The PDK used here is ASAP7 with modified .lib files: the timing, capacitance and power values were changed, while the .lef, .gds and wire RC files are unchanged. All results below are for the modified .lib, and differ from what the original PDK gives.

## src/rtl/tm_access_arbiter.sv

```systemverilog
// Shares the tape memory and rule-table port among the LCD reader, table loader and tape editor.
// LCD has fixed priority; loader/editor alternate; execute is granted only while idle in run mode.
module tm_access_arbiter (
    input  logic        clk,
    input  logic        rst,
    input  logic        run_start,
    input  logic        run_stop,
    input  logic        lcd_req,
    input  logic [10:0] lcd_addr,
    output logic        lcd_valid,
    output logic [1:0]  lcd_data,
    input  logic        ld_req,
    input  logic [10:0] ld_addr,
    input  logic [10:0] ld_data,
    output logic        ld_done,
    input  logic        ed_req,
    input  logic        ed_move,
    input  logic [10:0] ed_addr,
    input  logic [1:0]  ed_sym,
    input  logic        ed_dir,
    output logic        ed_done,
    output logic        execute,
    output logic        mem_access,
    output logic        mem_rw,
    output logic [10:0] mem_addr,
    output logic [1:0]  mem_wdata,
    output logic        head_dir,
    output logic        move_head,
    output logic        state_access,
    output logic [10:0] state_addr,
    output logic [10:0] state_in,
    input  logic [1:0]  mem_rdata
);

    typedef enum logic [1:0] {ST_IDLE, ST_ISSUE, ST_CAPTURE, ST_ACK} state_t;
    typedef enum logic [1:0] {ID_LCD, ID_LD, ID_ED_WR, ID_ED_MV} req_id_t;

    state_t      state_reg;
    req_id_t     id_reg;
    logic        run_mode_reg;
    logic        ld_first_reg;
    logic        lcd_valid_reg;
    logic [1:0]  lcd_data_reg;
    logic        ld_done_reg;
    logic        ed_done_reg;
    logic        mem_access_reg;
    logic        mem_rw_reg;
    logic [10:0] mem_addr_reg;
    logic [1:0]  mem_wdata_reg;
    logic        head_dir_reg;
    logic        move_head_reg;
    logic        state_access_reg;
    logic [10:0] state_addr_reg;
    logic [10:0] state_in_reg;

    logic grant_lcd;
    logic grant_ld;
    logic grant_ed;

    // Loader and editor are locked out entirely while the machine is running.
    always_comb begin
        grant_lcd = lcd_req;
        grant_ld  = !lcd_req && !run_mode_reg && ld_req && (!ed_req || ld_first_reg);
        grant_ed  = !lcd_req && !run_mode_reg && ed_req && (!ld_req || !ld_first_reg);
    end

    always_ff @(posedge clk) begin
        if (rst) begin
            state_reg        <= ST_IDLE;
            id_reg           <= ID_LCD;
            run_mode_reg     <= 1'b0;
            ld_first_reg     <= 1'b1;
            lcd_valid_reg    <= 1'b0;
            lcd_data_reg     <= 2'b00;
            ld_done_reg      <= 1'b0;
            ed_done_reg      <= 1'b0;
            mem_access_reg   <= 1'b0;
            mem_rw_reg       <= 1'b1;
            mem_addr_reg     <= '0;
            mem_wdata_reg    <= 2'b00;
            head_dir_reg     <= 1'b0;
            move_head_reg    <= 1'b0;
            state_access_reg <= 1'b0;
            state_addr_reg   <= '0;
            state_in_reg     <= '0;
        end else begin
            if (run_stop) begin
                run_mode_reg <= 1'b0;
            end else if (run_start && !run_mode_reg) begin
                run_mode_reg <= 1'b1;
            end

            case (state_reg)
                ST_IDLE: begin
                    if (grant_lcd) begin
                        id_reg         <= ID_LCD;
                        mem_addr_reg   <= lcd_addr;
                        mem_access_reg <= 1'b1;
                        state_reg      <= ST_ISSUE;
                    end else if (grant_ld) begin
                        id_reg           <= ID_LD;
                        state_addr_reg   <= ld_addr;
                        state_in_reg     <= ld_data;
                        state_access_reg <= 1'b1;
                        ld_first_reg     <= 1'b0;
                        state_reg        <= ST_ISSUE;
                    end else if (grant_ed) begin
                        id_reg        <= ed_move ? ID_ED_MV : ID_ED_WR;
                        mem_addr_reg  <= ed_addr;
                        mem_wdata_reg <= ed_sym;
                        head_dir_reg  <= ed_dir;
                        ld_first_reg  <= 1'b1;
                        state_reg     <= ST_ISSUE;
                        if (ed_move) begin
                            move_head_reg <= 1'b1;
                        end else begin
                            mem_access_reg <= 1'b1;
                            mem_rw_reg     <= 1'b0;
                        end
                    end
                end
                ST_ISSUE: begin
                    mem_access_reg   <= 1'b0;
                    mem_rw_reg       <= 1'b1;
                    move_head_reg    <= 1'b0;
                    state_access_reg <= 1'b0;
                    if (id_reg == ID_LCD) begin
                        state_reg <= ST_CAPTURE;
                    end else begin
                        ld_done_reg <= (id_reg == ID_LD);
                        ed_done_reg <= (id_reg == ID_ED_WR) || (id_reg == ID_ED_MV);
                        state_reg   <= ST_ACK;
                    end
                end
                ST_CAPTURE: begin
                    // Tape memory returns read data one cycle after the access strobe.
                    lcd_data_reg  <= mem_rdata;
                    lcd_valid_reg <= 1'b1;
                    state_reg     <= ST_ACK;
                end
                ST_ACK: begin
                    lcd_valid_reg <= 1'b0;
                    ld_done_reg   <= 1'b0;
                    ed_done_reg   <= 1'b0;
                    state_reg     <= ST_IDLE;
                end
                default: state_reg <= ST_IDLE;
            endcase
        end
    end

    assign execute      = run_mode_reg && (state_reg == ST_IDLE);
    assign lcd_valid    = lcd_valid_reg;
    assign lcd_data     = lcd_data_reg;
    assign ld_done      = ld_done_reg;
    assign ed_done      = ed_done_reg;
    assign mem_access   = mem_access_reg;
    assign mem_rw       = mem_rw_reg;
    assign mem_addr     = mem_addr_reg;
    assign mem_wdata    = mem_wdata_reg;
    assign head_dir     = head_dir_reg;
    assign move_head    = move_head_reg;
    assign state_access = state_access_reg;
    assign state_addr   = state_addr_reg;
    assign state_in     = state_in_reg;

endmodule

```

## config.mk

```make
export PLATFORM = asap7
export DESIGN_NAME = tm_access_arbiter
export DESIGN_NICKNAME = d
export VERILOG_FILES = /design/src/rtl/tm_access_arbiter.sv
export SDC_FILE = /design/constraint.sdc
export NUM_CORES = 1
export LEC_CHECK = 0
export BUFFER_PORTS_ARGS = -buffer_cell BUFx3_ASAP7_75t_R
export CAP_MARGIN = 0
export CORE_ASPECT_RATIO = 1.2
export CORE_UTILIZATION = 50
export CORNER = WC
export DETAILED_ROUTE_END_ITERATION = 8
export GPL_TIMING_DRIVEN = 0
export PLACE_DENSITY_LB_ADDON = 0.12
export SLEW_MARGIN = 20
export SYNTH_ARGS = -nofsm -noshare
export SYNTH_HDL_FRONTEND = slang
export SYNTH_SLANG_ARGS = --single-unit
export TNS_END_PERCENT = 100
export WC_NLDM_LIB_FILES = /design/modified/asap7sc7p5t_AO_RVT_SS_nldm_211120.lib /design/modified/asap7sc7p5t_INVBUF_RVT_SS_nldm_220122.lib /design/modified/asap7sc7p5t_OA_RVT_SS_nldm_211120.lib /design/modified/asap7sc7p5t_SIMPLE_RVT_SS_nldm_211120.lib /design/modified/asap7sc7p5t_SEQ_RVT_SS_nldm_220123.lib
```

## constraint.sdc

```tcl
# times in ps, capacitances in fF
create_clock -name clk -period 530 [get_ports clk]
set_clock_uncertainty 5 [all_clocks]
set_input_delay 0 -clock clk [delete_from_list [all_inputs] [get_ports clk]]
set_output_delay 0 -clock clk [all_outputs]
set_load 5 [all_outputs]
```

## asap7_excerpts/config.mk

```make
# Some lines of asap7/config.mk
# The design's config.mk overrides what is set with ?=.
export DONT_USE_CELLS          = *x1p*_ASAP7* *xp*_ASAP7*
export DONT_USE_CELLS          += SDF* ICG*
export PLACE_DENSITY ?= 0.60
export MIN_ROUTING_LAYER       ?= M2
export MIN_CLK_ROUTING_LAYER   ?= M4
export MAX_ROUTING_LAYER       ?= M7
```

## asap7_excerpts/tech.lef

```lef
# Some lines of asap7/lef/asap7_tech_1x_201209.lef
LAYER M1
  TYPE ROUTING ;
  DIRECTION VERTICAL ;
  PITCH 0.036 ;
  WIDTH 0.018 ;
END M1
LAYER M2
  TYPE ROUTING ;
  DIRECTION HORIZONTAL ;
  WIDTH 0.018 ;
  PITCH 0.045 0.036 ;
END M2
LAYER M3
  TYPE ROUTING ;
  DIRECTION VERTICAL ;
  PITCH 0.036 ;
  WIDTH 0.018 ;
END M3
LAYER M4
  TYPE ROUTING ;
  DIRECTION HORIZONTAL ;
  PITCH 0.048 ;
  WIDTH 0.024 ;
END M4
LAYER M5
  TYPE ROUTING ;
  DIRECTION VERTICAL ;
  PITCH 0.048 ;
  WIDTH 0.024 ;
END M5
LAYER M6
  TYPE ROUTING ;
  DIRECTION HORIZONTAL ;
  PITCH 0.064 ;
  WIDTH 0.032 ;
END M6
LAYER M7
  TYPE ROUTING ;
  DIRECTION VERTICAL ;
  PITCH 0.064 ;
  WIDTH 0.032 ;
  TYPE ROUTING ;
  DIRECTION VERTICAL ;
END M7
# Some lines of asap7/lef/asap7sc7p5t_28_R_1x_220121a.lef
SITE asap7sc7p5t
  CLASS CORE ;
  SIZE 0.054 BY 0.270 ;
END asap7sc7p5t
```

## asap7_excerpts/setRC.tcl

```tcl
# Some lines of asap7/setRC.tcl
# kohm/um and fF/um, for estimates until the routed wires are extracted.
set_layer_rc -layer M2 -resistance 4.62311E-02 -capacitance 1.84542E-01
set_layer_rc -layer M3 -resistance 3.63251E-02 -capacitance 1.53955E-01
set_layer_rc -layer M4 -resistance 2.03083E-02 -capacitance 1.89434E-01
set_layer_rc -layer M5 -resistance 1.93005E-02 -capacitance 1.71593E-01
set_layer_rc -layer M6 -resistance 1.18619E-02 -capacitance 1.76146E-01
set_layer_rc -layer M7 -resistance 1.25311E-02 -capacitance 1.47030E-01
set_wire_rc -signal -resistance 3.23151E-02 -capacitance 1.73323E-01
set_wire_rc -clock -resistance 5.13971E-02 -capacitance 1.44549E-01
```

## asap7_excerpts/modified/cells.lib

```liberty
/* modified .lib: these are not the original PDK's values */
/* An excerpt, not the whole library; the values are the modified ones that the flow read. Cells:
   for some kinds of gate, the type with the most total area after synthesis of run 1. It also
   covers part of the worst setup path after synthesis of run 1. Delay tables are given for some
   arcs of that path, cut to the rows and columns near its slews and loads. Further tables are
   examples, with their first few index points only. All files have the units and conditions of the
   first. Other cells, attributes and tables are omitted. */
/* /design/modified/asap7sc7p5t_AO_RVT_SS_nldm_211120.lib (modified) */
library (asap7sc7p5t_AO_RVT_SS_nldm_211120) {
  delay_model : table_lookup;
  capacitive_load_unit (1,ff);
  leakage_power_unit : "1pW";
  time_unit : "1ps";
  voltage_unit : "1V";
  input_threshold_pct_fall : 50;
  input_threshold_pct_rise : 50;
  nom_voltage : 0.63;
  output_threshold_pct_fall : 50;
  output_threshold_pct_rise : 50;
  slew_lower_threshold_pct_fall : 10;
  slew_lower_threshold_pct_rise : 10;
  slew_upper_threshold_pct_fall : 90;
  slew_upper_threshold_pct_rise : 90;
  lu_table_template (delay_template_7x7_x1) {
    variable_1 : input_net_transition;
    variable_2 : total_output_net_capacitance;
  }
  cell (AO21x1_ASAP7_75t_R) {
    area : 0.08748;
    leakage_power () {
      value : 1372.19;
    }
    pin (Y) {
      direction : output;
      function : "(A1 * A2) + (B)";
      timing () {
        related_pin : "A1";
        timing_sense : positive_unate;
        timing_type : combinational;
        cell_rise (delay_template_7x7_x1) {
          index_1 ("5, 10");
          index_2 ("0.72, 1.44");
          values ( \
            "29.6818, 35.9979", \
            "31.2007, 37.5205" \
          );
        }
      }
    }
    pin (A1) {
      direction : input;
      capacitance : 0.540231;
    }
    pin (A2) {
      direction : input;
      capacitance : 0.554665;
    }
    pin (B) {
      direction : input;
      capacitance : 0.555598;
    }
  }
}
/* /design/modified/asap7sc7p5t_INVBUF_RVT_SS_nldm_220122.lib (modified) */
library (asap7sc7p5t_INVBUF_RVT_SS_nldm_211120) {
  lu_table_template (delay_template_7x7_x1) {
    variable_1 : input_net_transition;
    variable_2 : total_output_net_capacitance;
  }
  cell (BUFx2_ASAP7_75t_R) {
    area : 0.0729;
    leakage_power () {
      value : 3432.34;
    }
    pin (Y) {
      direction : output;
      function : "A";
    }
    pin (A) {
      direction : input;
      capacitance : 0.49637;
    }
  }
  cell (BUFx3_ASAP7_75t_R) {
    area : 0.08748;
    pin (Y) {
      direction : output;
      function : "A";
      timing () {
        related_pin : "A";
        timing_sense : positive_unate;
        timing_type : combinational;
        cell_fall (delay_template_7x7_x1) {
          index_1 ("10, 20, 40");
          index_2 ("2.88, 5.76, 11.52");
          values ( \
            "23.5566, 28.0125, 35.9064", \
            "26.4463, 30.913, 38.8136", \
            "31.9186, 36.4022, 44.2995" \
          );
        }
      }
    }
    pin (A) {
      direction : input;
      capacitance : 0.575953;
    }
  }
  cell (BUFx6f_ASAP7_75t_R) {
    area : 0.1458;
    pin (Y) {
      direction : output;
      function : "A";
      timing () {
        related_pin : "A";
        timing_sense : positive_unate;
        timing_type : combinational;
        cell_rise (delay_template_7x7_x1) {
          index_1 ("40, 80");
          index_2 ("5.76, 11.52");
          values ( \
            "28.7652, 34.1052", \
            "36.2531, 41.669" \
          );
        }
      }
    }
    pin (A) {
      direction : input;
      capacitance : 1.09686;
    }
  }
  cell (INVx1_ASAP7_75t_R) {
    area : 0.04374;
    leakage_power () {
      value : 975.878;
    }
    pin (Y) {
      direction : output;
      function : "!A";
      timing () {
        related_pin : "A";
        timing_sense : negative_unate;
        timing_type : combinational;
        cell_rise (delay_template_7x7_x1) {
          index_1 ("5, 10");
          index_2 ("0.72, 1.44");
          values ( \
            "11.029, 16.2319", \
            "12.9931, 18.2319" \
          );
        }
      }
    }
    pin (A) {
      direction : input;
      capacitance : 0.515102;
    }
  }
}
/* /design/modified/asap7sc7p5t_OA_RVT_SS_nldm_211120.lib (modified) */
library (asap7sc7p5t_OA_RVT_SS_nldm_211120) {
  lu_table_template (delay_template_7x7_x1) {
    variable_1 : input_net_transition;
    variable_2 : total_output_net_capacitance;
  }
  power_lut_template (power_template_7x7_x1) {
    variable_1 : input_transition_time;
    variable_2 : total_output_net_capacitance;
  }
  cell (OA211x2_ASAP7_75t_R) {
    area : 0.11664;
    leakage_power () {
      value : 3344.63;
    }
    pin (Y) {
      direction : output;
      function : "(A1 * B * C) + (A2 * B * C)";
      timing () {
        related_pin : "A2";
        timing_sense : positive_unate;
        timing_type : combinational;
        cell_rise (delay_template_7x7_x1) {
          index_1 ("20, 40");
          index_2 ("1.44, 2.88");
          values ( \
            "58.5728, 67.7021", \
            "67.4306, 76.5355" \
          );
        }
      }
      internal_power () {
        related_pin : "C";
        when : "(!A1 * A2 * B)";
        rise_power (power_template_7x7_x1) {
          index_1 ("5, 10, 20");
          index_2 ("1.44, 2.88");
          values ( \
            "0.13411, 0.137624", \
            "0.133479, 0.137004", \
            "0.132369, 0.136173" \
          );
        }
      }
    }
    pin (A1) {
      direction : input;
      capacitance : 0.552072;
    }
    pin (A2) {
      direction : input;
      capacitance : 0.587312;
    }
    pin (B) {
      direction : input;
      capacitance : 0.445229;
    }
    pin (C) {
      direction : input;
      capacitance : 0.45769;
    }
  }
}
/* /design/modified/asap7sc7p5t_SIMPLE_RVT_SS_nldm_211120.lib (modified) */
library (asap7sc7p5t_SIMPLE_RVT_SS_nldm_211120) {
  lu_table_template (delay_template_7x7_x1) {
    variable_1 : input_net_transition;
    variable_2 : total_output_net_capacitance;
  }
  power_lut_template (power_template_7x7_x1) {
    variable_1 : input_transition_time;
    variable_2 : total_output_net_capacitance;
  }
  cell (AND5x1_ASAP7_75t_R) {
    area : 0.11664;
    leakage_power () {
      value : 2324.76;
    }
    pin (Y) {
      direction : output;
      function : "(A * B * C * D * E)";
      timing () {
        related_pin : "A";
        timing_sense : positive_unate;
        timing_type : combinational;
        cell_rise (delay_template_7x7_x1) {
          index_1 ("5, 10");
          index_2 ("5.76, 11.52, 23.04");
          values ( \
            "64.8859, 93.977, 150.91", \
            "65.6596, 94.7639, 151.665" \
          );
        }
      }
    }
    pin (A) {
      direction : input;
      capacitance : 0.548367;
    }
    pin (B) {
      direction : input;
      capacitance : 0.493718;
    }
    pin (C) {
      direction : input;
      capacitance : 0.492209;
    }
    pin (D) {
      direction : input;
      capacitance : 0.49188;
    }
    pin (E) {
      direction : input;
      capacitance : 0.535223;
    }
  }
  cell (NAND2x1_ASAP7_75t_R) {
    area : 0.08748;
    leakage_power () {
      value : 1795.02;
    }
    pin (Y) {
      direction : output;
      function : "(!A) + (!B)";
      timing () {
        related_pin : "B";
        timing_sense : negative_unate;
        timing_type : combinational;
        cell_rise (delay_template_7x7_x1) {
          index_1 ("10, 20, 40, 80");
          index_2 ("0.72, 1.44");
          values ( \
            "18.8475, 25.533", \
            "23.6898, 30.1316", \
            "31.1924, 39.6734", \
            "41.5437, 53.0715" \
          );
        }
      }
      internal_power () {
        related_pin : "B";
        rise_power (power_template_7x7_x1) {
          index_1 ("5, 10");
          index_2 ("0.72, 1.44, 2.88");
          values ( \
            "0.11148, 0.114967, 0.117504", \
            "0.106902, 0.111268, 0.114292" \
          );
        }
      }
    }
    pin (A) {
      direction : input;
      capacitance : 1.02664;
    }
    pin (B) {
      direction : input;
      capacitance : 1.02613;
    }
  }
  cell (NAND2x2_ASAP7_75t_R) {
    area : 0.1458;
    pin (Y) {
      direction : output;
      function : "(!A) + (!B)";
      timing () {
        related_pin : "B";
        timing_sense : negative_unate;
        timing_type : combinational;
        cell_fall (delay_template_7x7_x1) {
          index_1 ("5, 10, 20, 40");
          index_2 ("2.88, 5.76");
          values ( \
            "16.9143, 25.4606", \
            "19.1944, 27.8344", \
            "23.6232, 32.2669", \
            "30.8632, 41.5037" \
          );
        }
      }
    }
    pin (A) {
      direction : input;
      capacitance : 1.98825;
    }
    pin (B) {
      direction : input;
      capacitance : 2.12115;
    }
  }
  cell (NOR2x1_ASAP7_75t_R) {
    area : 0.08748;
    leakage_power () {
      value : 1379.58;
    }
    pin (Y) {
      direction : output;
      function : "(!A * !B)";
      timing () {
        related_pin : "A";
        timing_sense : negative_unate;
        timing_type : combinational;
        cell_rise (delay_template_7x7_x1) {
          index_1 ("5, 10");
          index_2 ("0.72, 1.44");
          values ( \
            "15.4786, 20.6402", \
            "17.2902, 22.4902" \
          );
        }
      }
    }
    pin (A) {
      direction : input;
      capacitance : 0.893195;
    }
    pin (B) {
      direction : input;
      capacitance : 0.907871;
    }
  }
  cell (OR3x1_ASAP7_75t_R) {
    area : 0.08748;
    leakage_power () {
      value : 1742.52;
    }
    pin (Y) {
      direction : output;
      function : "(A) + (B) + (C)";
    }
    pin (A) {
      direction : input;
      capacitance : 0.477786;
    }
    pin (B) {
      direction : input;
      capacitance : 0.444486;
    }
    pin (C) {
      direction : input;
      capacitance : 0.444939;
    }
  }
  cell (OR5x1_ASAP7_75t_R) {
    area : 0.11664;
    pin (Y) {
      direction : output;
      function : "(A) + (B) + (C) + (D) + (E)";
      timing () {
        related_pin : "D";
        timing_sense : positive_unate;
        timing_type : combinational;
        cell_fall (delay_template_7x7_x1) {
          index_1 ("40, 80");
          index_2 ("0.72, 1.44, 2.88");
          values ( \
            "92.614, 101.251, 114.893", \
            "99.5325, 108.177, 121.776" \
          );
        }
      }
    }
    pin (A) {
      direction : input;
      capacitance : 0.42026;
    }
    pin (B) {
      direction : input;
      capacitance : 0.378223;
    }
    pin (C) {
      direction : input;
      capacitance : 0.376879;
    }
    pin (D) {
      direction : input;
      capacitance : 0.377992;
    }
    pin (E) {
      direction : input;
      capacitance : 0.410353;
    }
  }
}
/* /design/modified/asap7sc7p5t_SEQ_RVT_SS_nldm_220123.lib (modified) */
library (asap7sc7p5t_SEQ_RVT_SS_nldm_220123) {
  lu_table_template (delay_template_7x7) {
    variable_1 : input_net_transition;
    variable_2 : total_output_net_capacitance;
  }
  power_lut_template (passive_power_template_7x1) {
    variable_1 : input_transition_time;
  }
  cell (DFFHQNx1_ASAP7_75t_R) {
    area : 0.2916;
    leakage_power () {
      value : 4407.54;
    }
    pin (QN) {
      direction : output;
      function : "IQN";
      timing () {
        related_pin : "CLK";
        timing_sense : non_unate;
        timing_type : rising_edge;
        cell_rise (delay_template_7x7) {
          index_1 ("5, 10");
          index_2 ("0.72, 1.44");
          values ( \
            "82.6722, 91.8416", \
            "84.8406, 94.0038" \
          );
        }
      }
    }
    pin (CLK) {
      direction : input;
      capacitance : 0.442172;
      internal_power () {
        when : "(!D * !QN)";
        fall_power (passive_power_template_7x1) {
          index_1 ("5, 10, 20");
          values ( \
            "0.252729, 0.251551, 0.249257" \
          );
        }
      }
    }
    pin (D) {
      direction : input;
      capacitance : 0.519479;
    }
    ff (IQN,IQNN) {
      clocked_on : "CLK";
      next_state : "!D";
    }
  }
}
```

# results with the modified .lib
## Use of the excerpt's cells after synthesis of run 1

Cells by type:

| cell type | number | total area (sq um) |
|---|---|---|
| DFFHQNx1 | 51 | 14.872 |
| OA211x2 | 31 | 3.616 |
| NAND2x1 | 37 | 3.237 |
| INVx1 | 57 | 2.493 |
| OR3x1 | 24 | 2.100 |
| AND5x1 | 11 | 1.283 |
| BUFx2 | 16 | 1.166 |
| AO21x1 | 9 | 0.787 |
| BUFx6f | 2 | 0.292 |
| NOR2x1 | 3 | 0.262 |
| NAND2x2 | 1 | 0.146 |
| OR5x1 | 1 | 0.117 |
| BUFx3 | 1 | 0.087 |
| other types (11) | 40 | 4.593 |
| all cells | 284 | 35.050 |

## Slew, load and delay along the worst setup path after synthesis of run 1

Ideal clock, no wire load.

- Path type: register to register
- Clock arrival at the launching flip-flop: 0.0 ps

Arc by arc:

| cell type | timing arc | edges | slew at the input (ps) | fanout | output load (fF) | arc delay (ps) | arrival at the output (ps) |
|---|---|---|---|---|---|---|---|
| DFFHQNx1 | CLK->QN | rise->rise | 0.0 | 1 | 1.10 | 85.3 | 85.3 |
| BUFx6f | A->Y | rise->rise | 40.6 | 10 | 7.23 | 30.2 | 115.5 |
| NAND2x2 | B->Y | rise->fall | 18.9 | 10 | 4.68 | 28.5 | 144.1 |
| OR5x1 | D->Y | fall->fall | 45.5 | 1 | 0.58 | 91.8 | 235.9 |
| BUFx3 | A->Y | fall->fall | 29.9 | 3 | 4.16 | 31.1 | 267.1 |
| BUFx4f | A->Y | fall->fall | 17.0 | 10 | 7.97 | 30.0 | 297.0 |
| NAND2x1 | B->Y | fall->rise | 21.3 | 1 | 0.59 | 23.0 | 320.0 |
| OA211x2 | A2->Y | rise->rise | 39.9 | 1 | 0.52 | 61.6 | 381.6 |

- Arrival time: 381.6 ps
- Required time: 489.0 ps
- Setup slack: 107.5 ps

# results with the modified .lib
==> results.py, run 1 <==
metrics = {
    "critical_path": {
        "worst_endpoint_required_time_ps": 571,
        "criticalPathCategory": "flop to flop",
        "crit_fanout": 10,
        "crit_path_start_kind": "flop",
        "worstPathArrival_ps": 495,
        "worst_setup_path_end_kind": "flop",
    },
    "floorplan": {
        "design.die.area_um2": 107.7,
        "starting_utilization_of_the_core_area_pct": 51.66,
        "coreArea_um2": 67.84,
        "row_count": 33,
        "dieHeight_um": 11.17,
        "pin_count": 103,
        "die-width_um": 9.643,
    },
    "logic_synthesis": {
        "synth.distinct_cells": 24,
        "yosysWarningCount": 1,
        "syn_nets": 341,
        "synthesized_area_per_cell_um2": 0.1234,
        "synth.area.top_cells": "DFFHQNx1_ASAP7_75t_R 42%, OA211x2_ASAP7_75t_R 10%, NAND2x1_ASAP7_75t_R 9.2%, INVx1_ASAP7_75t_R 7.1%, OR3x1_ASAP7_75t_R 6.0%",
        "register_area_share_after_synthesis_pct": 42.43,
        "synth_cells": 284,
        "synth_area_um2": 35.05,
        "synth.largest_area_cell": "DFFHQNx1_ASAP7_75t_R",
        "synthDominantCellAreaShare_pct": 42.43,
        "synth_seq_cells": 51,
    },
    "grt": {
        "grt_pass1_vias": 3268,
        "grt_max_degree": 17,
        "global_route.overflow_total": 0,
        "grt_usage_pct": 10.41,
        "first_pass_grt_wire_length_um": 1434,
    },
    "timing": {
        "relSlewSlack_pct": 70.05,
        "finalMaxSlewViolations": 0,
        "fin_tns_setup_ps": 0,
        "timing_worst_slew_pin_value_ps": 95.83,
        "final.min_clock_period_ps": 454.7,
        "share_of_the_clock_period_used_by_the_worst_path_pct": 85.78,
        "finalSetupViolations": 0,
        "report.final.hold_viol_count": 0,
        "clock.fmax_mhz": 2199,
        "layout_setup_ws_ps": 75.34,
        "grt_setup_unrepaired": "no",
    },
    "final_layout": {
        "count_of_fill_cells_added_during_filler_insertion": 341,
        "drive_above_1_share_pct": 55.23,
        "num-nets-final": 534,
        "final-seq-area_um2": 14.87,
        "syn_to_final_growth_pct": 50.17,
        "multiInputGateArea_um2": 15.24,
        "antenna_cells": 0,
    },
    "clock_network": {
        "tritoncts": "built",
        "clk_path_buf_depth": 2,
        "clkLatencyLatePin_ps": 69,
        "post_cts_resized": 0,
        "buffer_count_from_post_cts_setup_fixing": 0,
        "cts_made_buffers": 5,
        "cts-htree-levels": 2,
        "clkSinkCount": 51,
        "clkSlewWorstSetupHoldPaths_ps": 61,
        "cts.root.buffer_cell": "BUFx2_ASAP7_75t_R",
    },
    "detailed_routing": {
        "antenna_violating_nets_post_route": 0,
        "num_vias": 3259,
        "via_count_normalized_by_instance_count": 5.991,
        "detail_route.drc_violations": 0,
        "detailedRoute.firstPassIterationCount": 3,
        "detail_route.wl_per_cell_um": 1.656,
        "detailed_route_iter0_violations": 30,
        "finalWirelength_um": 901,
    },
    "power_and_ir_drop": {
        "fin_total_pwr_mw": 0.1895,
        "static-leakage-power_nw": 1167,
        "cellPowerDensity_nw_per_um2": 3600,
        "worst_ir_drop_vdd_mv": 1.180,
    },
    "placement": {
        "half_perimeter_wire_length_of_the_detailed_placement_result_um": 596.3,
        "dp_worst_setup_slack_ps": 85.38,
        "port_buffers": 100,
        "finalWeightedCongestion": 0.5063,
    },
    "worst_hold_path": {
        "hold_path_class": "input pin to flop",
    },
    "run_status": {
        "status": "finished, final reports clean",
    },
    "job": {
        "drv_cap": 0,
    },
}
[cell usage in the layout (no fill, tap or decap), drive strengths merged]
cell / netlist / layout
BUF: 23 / 214
INV: 57 / 60
DFFHQN: 51 / 51
NAND2: 38 / 38
OA211: 31 / 31
OR3: 24 / 24
OR4: 11 / 11
AND5: 11 / 11
AO21: 9 / 9
OA21: 8 / 8
AND2: 7 / 7
NOR2: 3 / 3
AND3: 2 / 2
AND4: 2 / 2
AOI21: 2 / 2
AO22: 2 / 2
OR5: 1 / 1
AO32: 1 / 1
AO221: 1 / 1
[Yosys cell counts (all sizes together)]
| master | number |
|---|---|
| AND2 | 7 |
| AND3 | 2 |
| AND4 | 2 |
| AND5 | 11 |
| AO21 | 9 |
| AO22 | 2 |
| AO221 | 1 |
| AO32 | 1 |
| AOI21 | 2 |
| BUF | 23 |
| DFFHQN | 51 |
| INV | 57 |
| NAND2 | 38 |
| NOR2 | 3 |
| OA21 | 8 |
| OA211 | 31 |
| OR3 | 24 |
| OR4 | 11 |
| OR5 | 1 |
[final timing paths]
path | from | end | slack (ps) | cells after the start
setup / recovery | state_reg[0]$_SDFFE_PP0P_ | id_reg[0]$_SDFFE_PP0P_ | 75 | 7
hold / removal | run_stop | run_mode_reg$_SDFFE_PP0P_ | 3 | 4
setup reg to reg | state_reg[0]$_SDFFE_PP0P_ | id_reg[0]$_SDFFE_PP0P_ | 75 | 7
hold reg to reg | mem_rw$_SDFFE_PP1P_ | mem_rw$_SDFFE_PP1P_ | 91 | 1
[final cells by class]
cell class	instances	area share, %
repair buffers	186	28.53
clock buffers	5	0.6925
multi-input cells	153	28.95
plain buffers	23	4.654
well taps	66	3.657
inverters	57	4.737
clock inverters	3	0.5263
flip-flops and latches	51	28.25
[cell families (layout without fill, tap and decap cells)]
family                 count (synthesis)  count (layout)  share of synthesized area, %
and+or+nand+nor                       99              99                         26.41
buffers and inverters                 80             274                         14.10
AOI/OAI and AO/OA                     54              54                         17.05
DFF                                   51              51                         42.43
[metal layers]
| metal | part of all wire, % | GRT usage (%) | up-vias | wire length (um) |
|---|---|---|---|---|
| M6 | 0 | 0 | 0 | 0 |
| M4 | 12 | 4.144 | 58 | 108 |
| M2 | 34 | 20.73 | 1637 | 304 |
| M1 | - | - | 1336 | - |
| M5 | 5.9 | 4.025 | 0 | 53 |
| M7 | 0 | 0 | - | 0 |
| M3 | 48 | 21.78 | 228 | 434 |
[stage by stage]
step                std cells  utilization (%)  hold slack, ps  instance area, um2
floorplan                 284                -           18.15               35.05
global placement          450            67.40           25.24               45.72
detailed placement        450            67.40           24.94               45.72
CTS                       544            77.58          0.6438               52.63
global route              544            77.58          0.7882               52.63
finish                    544            77.58           2.640               52.63
[worst max-delay path: stages, from the launching register on]
cell                  delay [ps]
DFFHQNx1_ASAP7_75t_R         109
BUFx6f_ASAP7_75t_R            31
NAND2x2_ASAP7_75t_R           34
OR5x1_ASAP7_75t_R             95
BUFx3_ASAP7_75t_R             31
BUFx4f_ASAP7_75t_R            32
NAND2x1_ASAP7_75t_R           27
OA211x2_ASAP7_75t_R           65
[power by group]
group          switching [mW]  internal, mW
clock                  0.0304        0.0101
sequential            0.00524        0.0571
combinational          0.0438        0.0417
[what timing repair did]
item,4_1_cts,5_1_grt
hold buffers,86,0
setup endpoints to repair,0,0
hold endpoints to repair,46,0
(Power assumes the default switching activity.)
==> inputs of run 2 (changes only) <==
CORE_UTILIZATION = 54   (was 50)
clock period = 540 ps   (was 530 ps; I/O delays follow)
# results with the modified .lib
==> results.py, run 2 (synthesis gave the netlist of run 1 again) <==
metrics = {
    "timing": {
        "finalSetupViolations": 0,
        "final.min_clock_period_ps": 451.9,
        "share_of_the_clock_period_used_by_the_worst_path_pct": 83.68,
        "fin_tns_setup_ps": 0,
        "grt_setup_unrepaired": "no",
        "finalMaxSlewViolations": 0,
        "clock.fmax_mhz": 2213,
        "timing_worst_slew_pin_value_ps": 98.33,
        "relSlewSlack_pct": 69.27,
        "report.final.hold_viol_count": 0,
    },
    "clock_network": {
        "tritoncts": "built",
        "cts.root.buffer_cell": "BUFx2_ASAP7_75t_R",
        "clkLatencyLatePin_ps": 68,
        "clk_path_buf_depth": 2,
        "cts_made_buffers": 5,
        "clkSlewWorstSetupHoldPaths_ps": 54,
        "clkSinkCount": 51,
        "post_cts_resized": 0,
        "cts-htree-levels": 2,
    },
    "floorplan": {
        "design.die.area_um2": 101.3,
        "row_count": 32,
        "starting_utilization_of_the_core_area_pct": 55.65,
        "dieHeight_um": 10.83,
        "pin_count": 103,
        "die-width_um": 9.354,
        "coreArea_um2": 62.99,
    },
    "critical_path": {
        "worst_endpoint_required_time_ps": 578,
        "worst-r2r-setup-slack_ps": 88,
        "worstPathArrival_ps": 490,
        "crit_path_start_kind": "flop",
        "criticalPathCategory": "flop to flop",
        "crit_path_start": "state_reg[0]$_SDFFE_PP0P_",
        "cp_slowest_cell": "DFFHQNx1_ASAP7_75t_R",
        "worst-r2r-cell-count": 7,
        "highest_cell_delay_on_the_worst_timing_path_ps": 107,
        "crit_fanout": 10,
        "timing.critical_path.cells": "BUFx6f -> NAND2x2 -> OR5x1 -> BUFx3 -> BUFx4f -> NAND2x1 -> OA211x2",
        "r2r-end": "state_addr[0]$_SDFFE_PP0P_",
        "worst_setup_path_end_kind": "flop",
        "regToRegStartpoint": "state_reg[0]$_SDFFE_PP0P_",
    },
    "power_and_ir_drop": {
        "worst_ir_drop_vdd_mv": 1.213,
        "internal_dissipation_mw": 0.1079,
        "power.share.clock_pct": 21.0,
        "static-leakage-power_nw": 1163,
        "pwr-share-seq_pct": 33.2,
        "switching_share_pct": 40.99,
        "total_switching_power_mw": 0.07577,
        "cellPowerDensity_nw_per_um2": 3521,
        "comb_power_share_pct": 45.7,
    },
    "worst_hold_path": {
        "worst_hold_start": "ed_addr[0]",
        "worst_hold_path.num_cells": 3,
        "hold_path_class": "input pin to flop",
        "hold_path_end": "mem_addr[0]$_SDFFE_PP0P_",
    },
    "final_layout": {
        "syn_to_final_growth_pct": 49.79,
        "instances_no_fill": 541,
        "num-nets-final": 533,
        "antenna_cells": 0,
        "layout_common_cells": "106 x BUFx2_ASAP7_75t_R, 101 x BUFx3_ASAP7_75t_R, 57 x INVx1_ASAP7_75t_R",
        "layout.cells.most_common": "BUFx2_ASAP7_75t_R",
        "drive_above_1_share_pct": 55.14,
    },
    "job": {
        "drv_cap": 0,
    },
    "grt": {
        "global_route.overflow_total": 0,
        "grt_max_degree": 16,
        "first_pass_grt_wire_length_um": 1487,
        "grt_pass1_vias": 3284,
        "grt_usage_pct": 11.61,
    },
    "placement": {
        "dp_cells": 448,
        "finalWeightedCongestion": 0.5178,
        "half_perimeter_wire_length_of_the_detailed_placement_result_um": 614.7,
        "port_buffers": 100,
    },
    "run_status": {
        "status": "finished, final reports clean",
    },
    "detailed_routing": {
        "num_vias": 3269,
        "detailedRoute.firstPassIterationCount": 4,
        "finalWirelength_um": 924,
        "detail_route.drc_violations": 0,
        "wl_m4_um": 95,
        "detailed_route_iter0_violations": 55,
        "via_count_normalized_by_instance_count": 6.043,
        "antenna_violating_nets_post_route": 0,
        "detail_route.wl_per_cell_um": 1.708,
        "dr_wl_m3_um": 481,
        "wl_m2_um": 301,
    },
}
## run 2: cell count changes in the layout (fill, tap and decap cells not counted), sizes merged
cell,change
INV,-1
## run 2: worst max path at each step
stage | to | cells past startpoint
floorplan | id_reg[0]$_SDFFE_PP0P_ | 7
global placement | id_reg[0]$_SDFFE_PP0P_ | 6
detailed placement | state_addr[0]$_SDFFE_PP0P_ | 7
CTS | state_addr[0]$_SDFFE_PP0P_ | 6
global route | state_addr[0]$_SDFFE_PP0P_ | 7
finish | state_addr[0]$_SDFFE_PP0P_ | 7
## run 2: cell type report
class                   count  area, um2
plain buffers              23      2.449
inverters                  57      2.493
clock buffers               6     0.4811
flip-flops and latches     51      14.87
multi-input cells         153      15.24
fillers                   293      10.48
repair buffers            185      14.94
clock inverters             2     0.1604
well taps                  64      1.866
## run 2: routing by layer
metal	vias up	share of wire [%]	GRT usage [%]
M5	0	5.1	4.461
M1	1334	-	-
M2	1686	33	22.28
M6	0	0	0
M7	-	0	0
M3	200	52	25.49
M4	49	10	4.066
## run 2: worst max-delay path: cells and delay by family (launching register included)
| kind | cells | cell delay, ps |
|---|---|---|
| AO/OA/AOI/OAI | 1 | 64 |
| buffers and inverters | 3 | 95 |
| flip-flops | 1 | 107 |
| AND/OR/NAND/NOR | 3 | 155 |
## run 2: power by group through the flow
stage / Sequential (mW) / Combinational, mW / Clock (mW)
finish: 0.0615 / 0.0845 / 0.0389
global route: 0.0620 / 0.0880 / 0.0419
CTS: 0.0614 / 0.0836 / 0.0395
detailed placement: 0.0634 / 0.0743 / 0
global placement: 0.0633 / 0.0737 / 0
floorplan: 0.0628 / 0.0520 / 0
## run 2: per-stage QoR
| stage | total power, mW | area [um2] | utilization (%) | setup slack [ps] | hold slack, ps |
|---|---|---|---|---|---|
| finish | 0.1849 | 52.50 | 83.36 | 88.11 | 7.374 |
| detailed placement | 0.1377 | 45.66 | 72.50 | 97.54 | 25.39 |
| CTS | 0.1845 | 52.28 | 83.01 | 87.69 | 0.6100 |
| global placement | 0.1370 | 45.66 | 72.50 | 97.46 | 25.61 |
| floorplan | 0.1148 | 35.05 | - | 117.5 | 18.15 |
| global route | 0.1919 | 52.50 | 83.36 | 73.42 | 2.781 |
## run 2: repair_timing
| item | in CTS | in global routing |
|---|---|---|
| hold endpoints to repair | 46 | 3 |
| hold buffers | 82 | 3 |
| setup buffers | 0 | 0 |
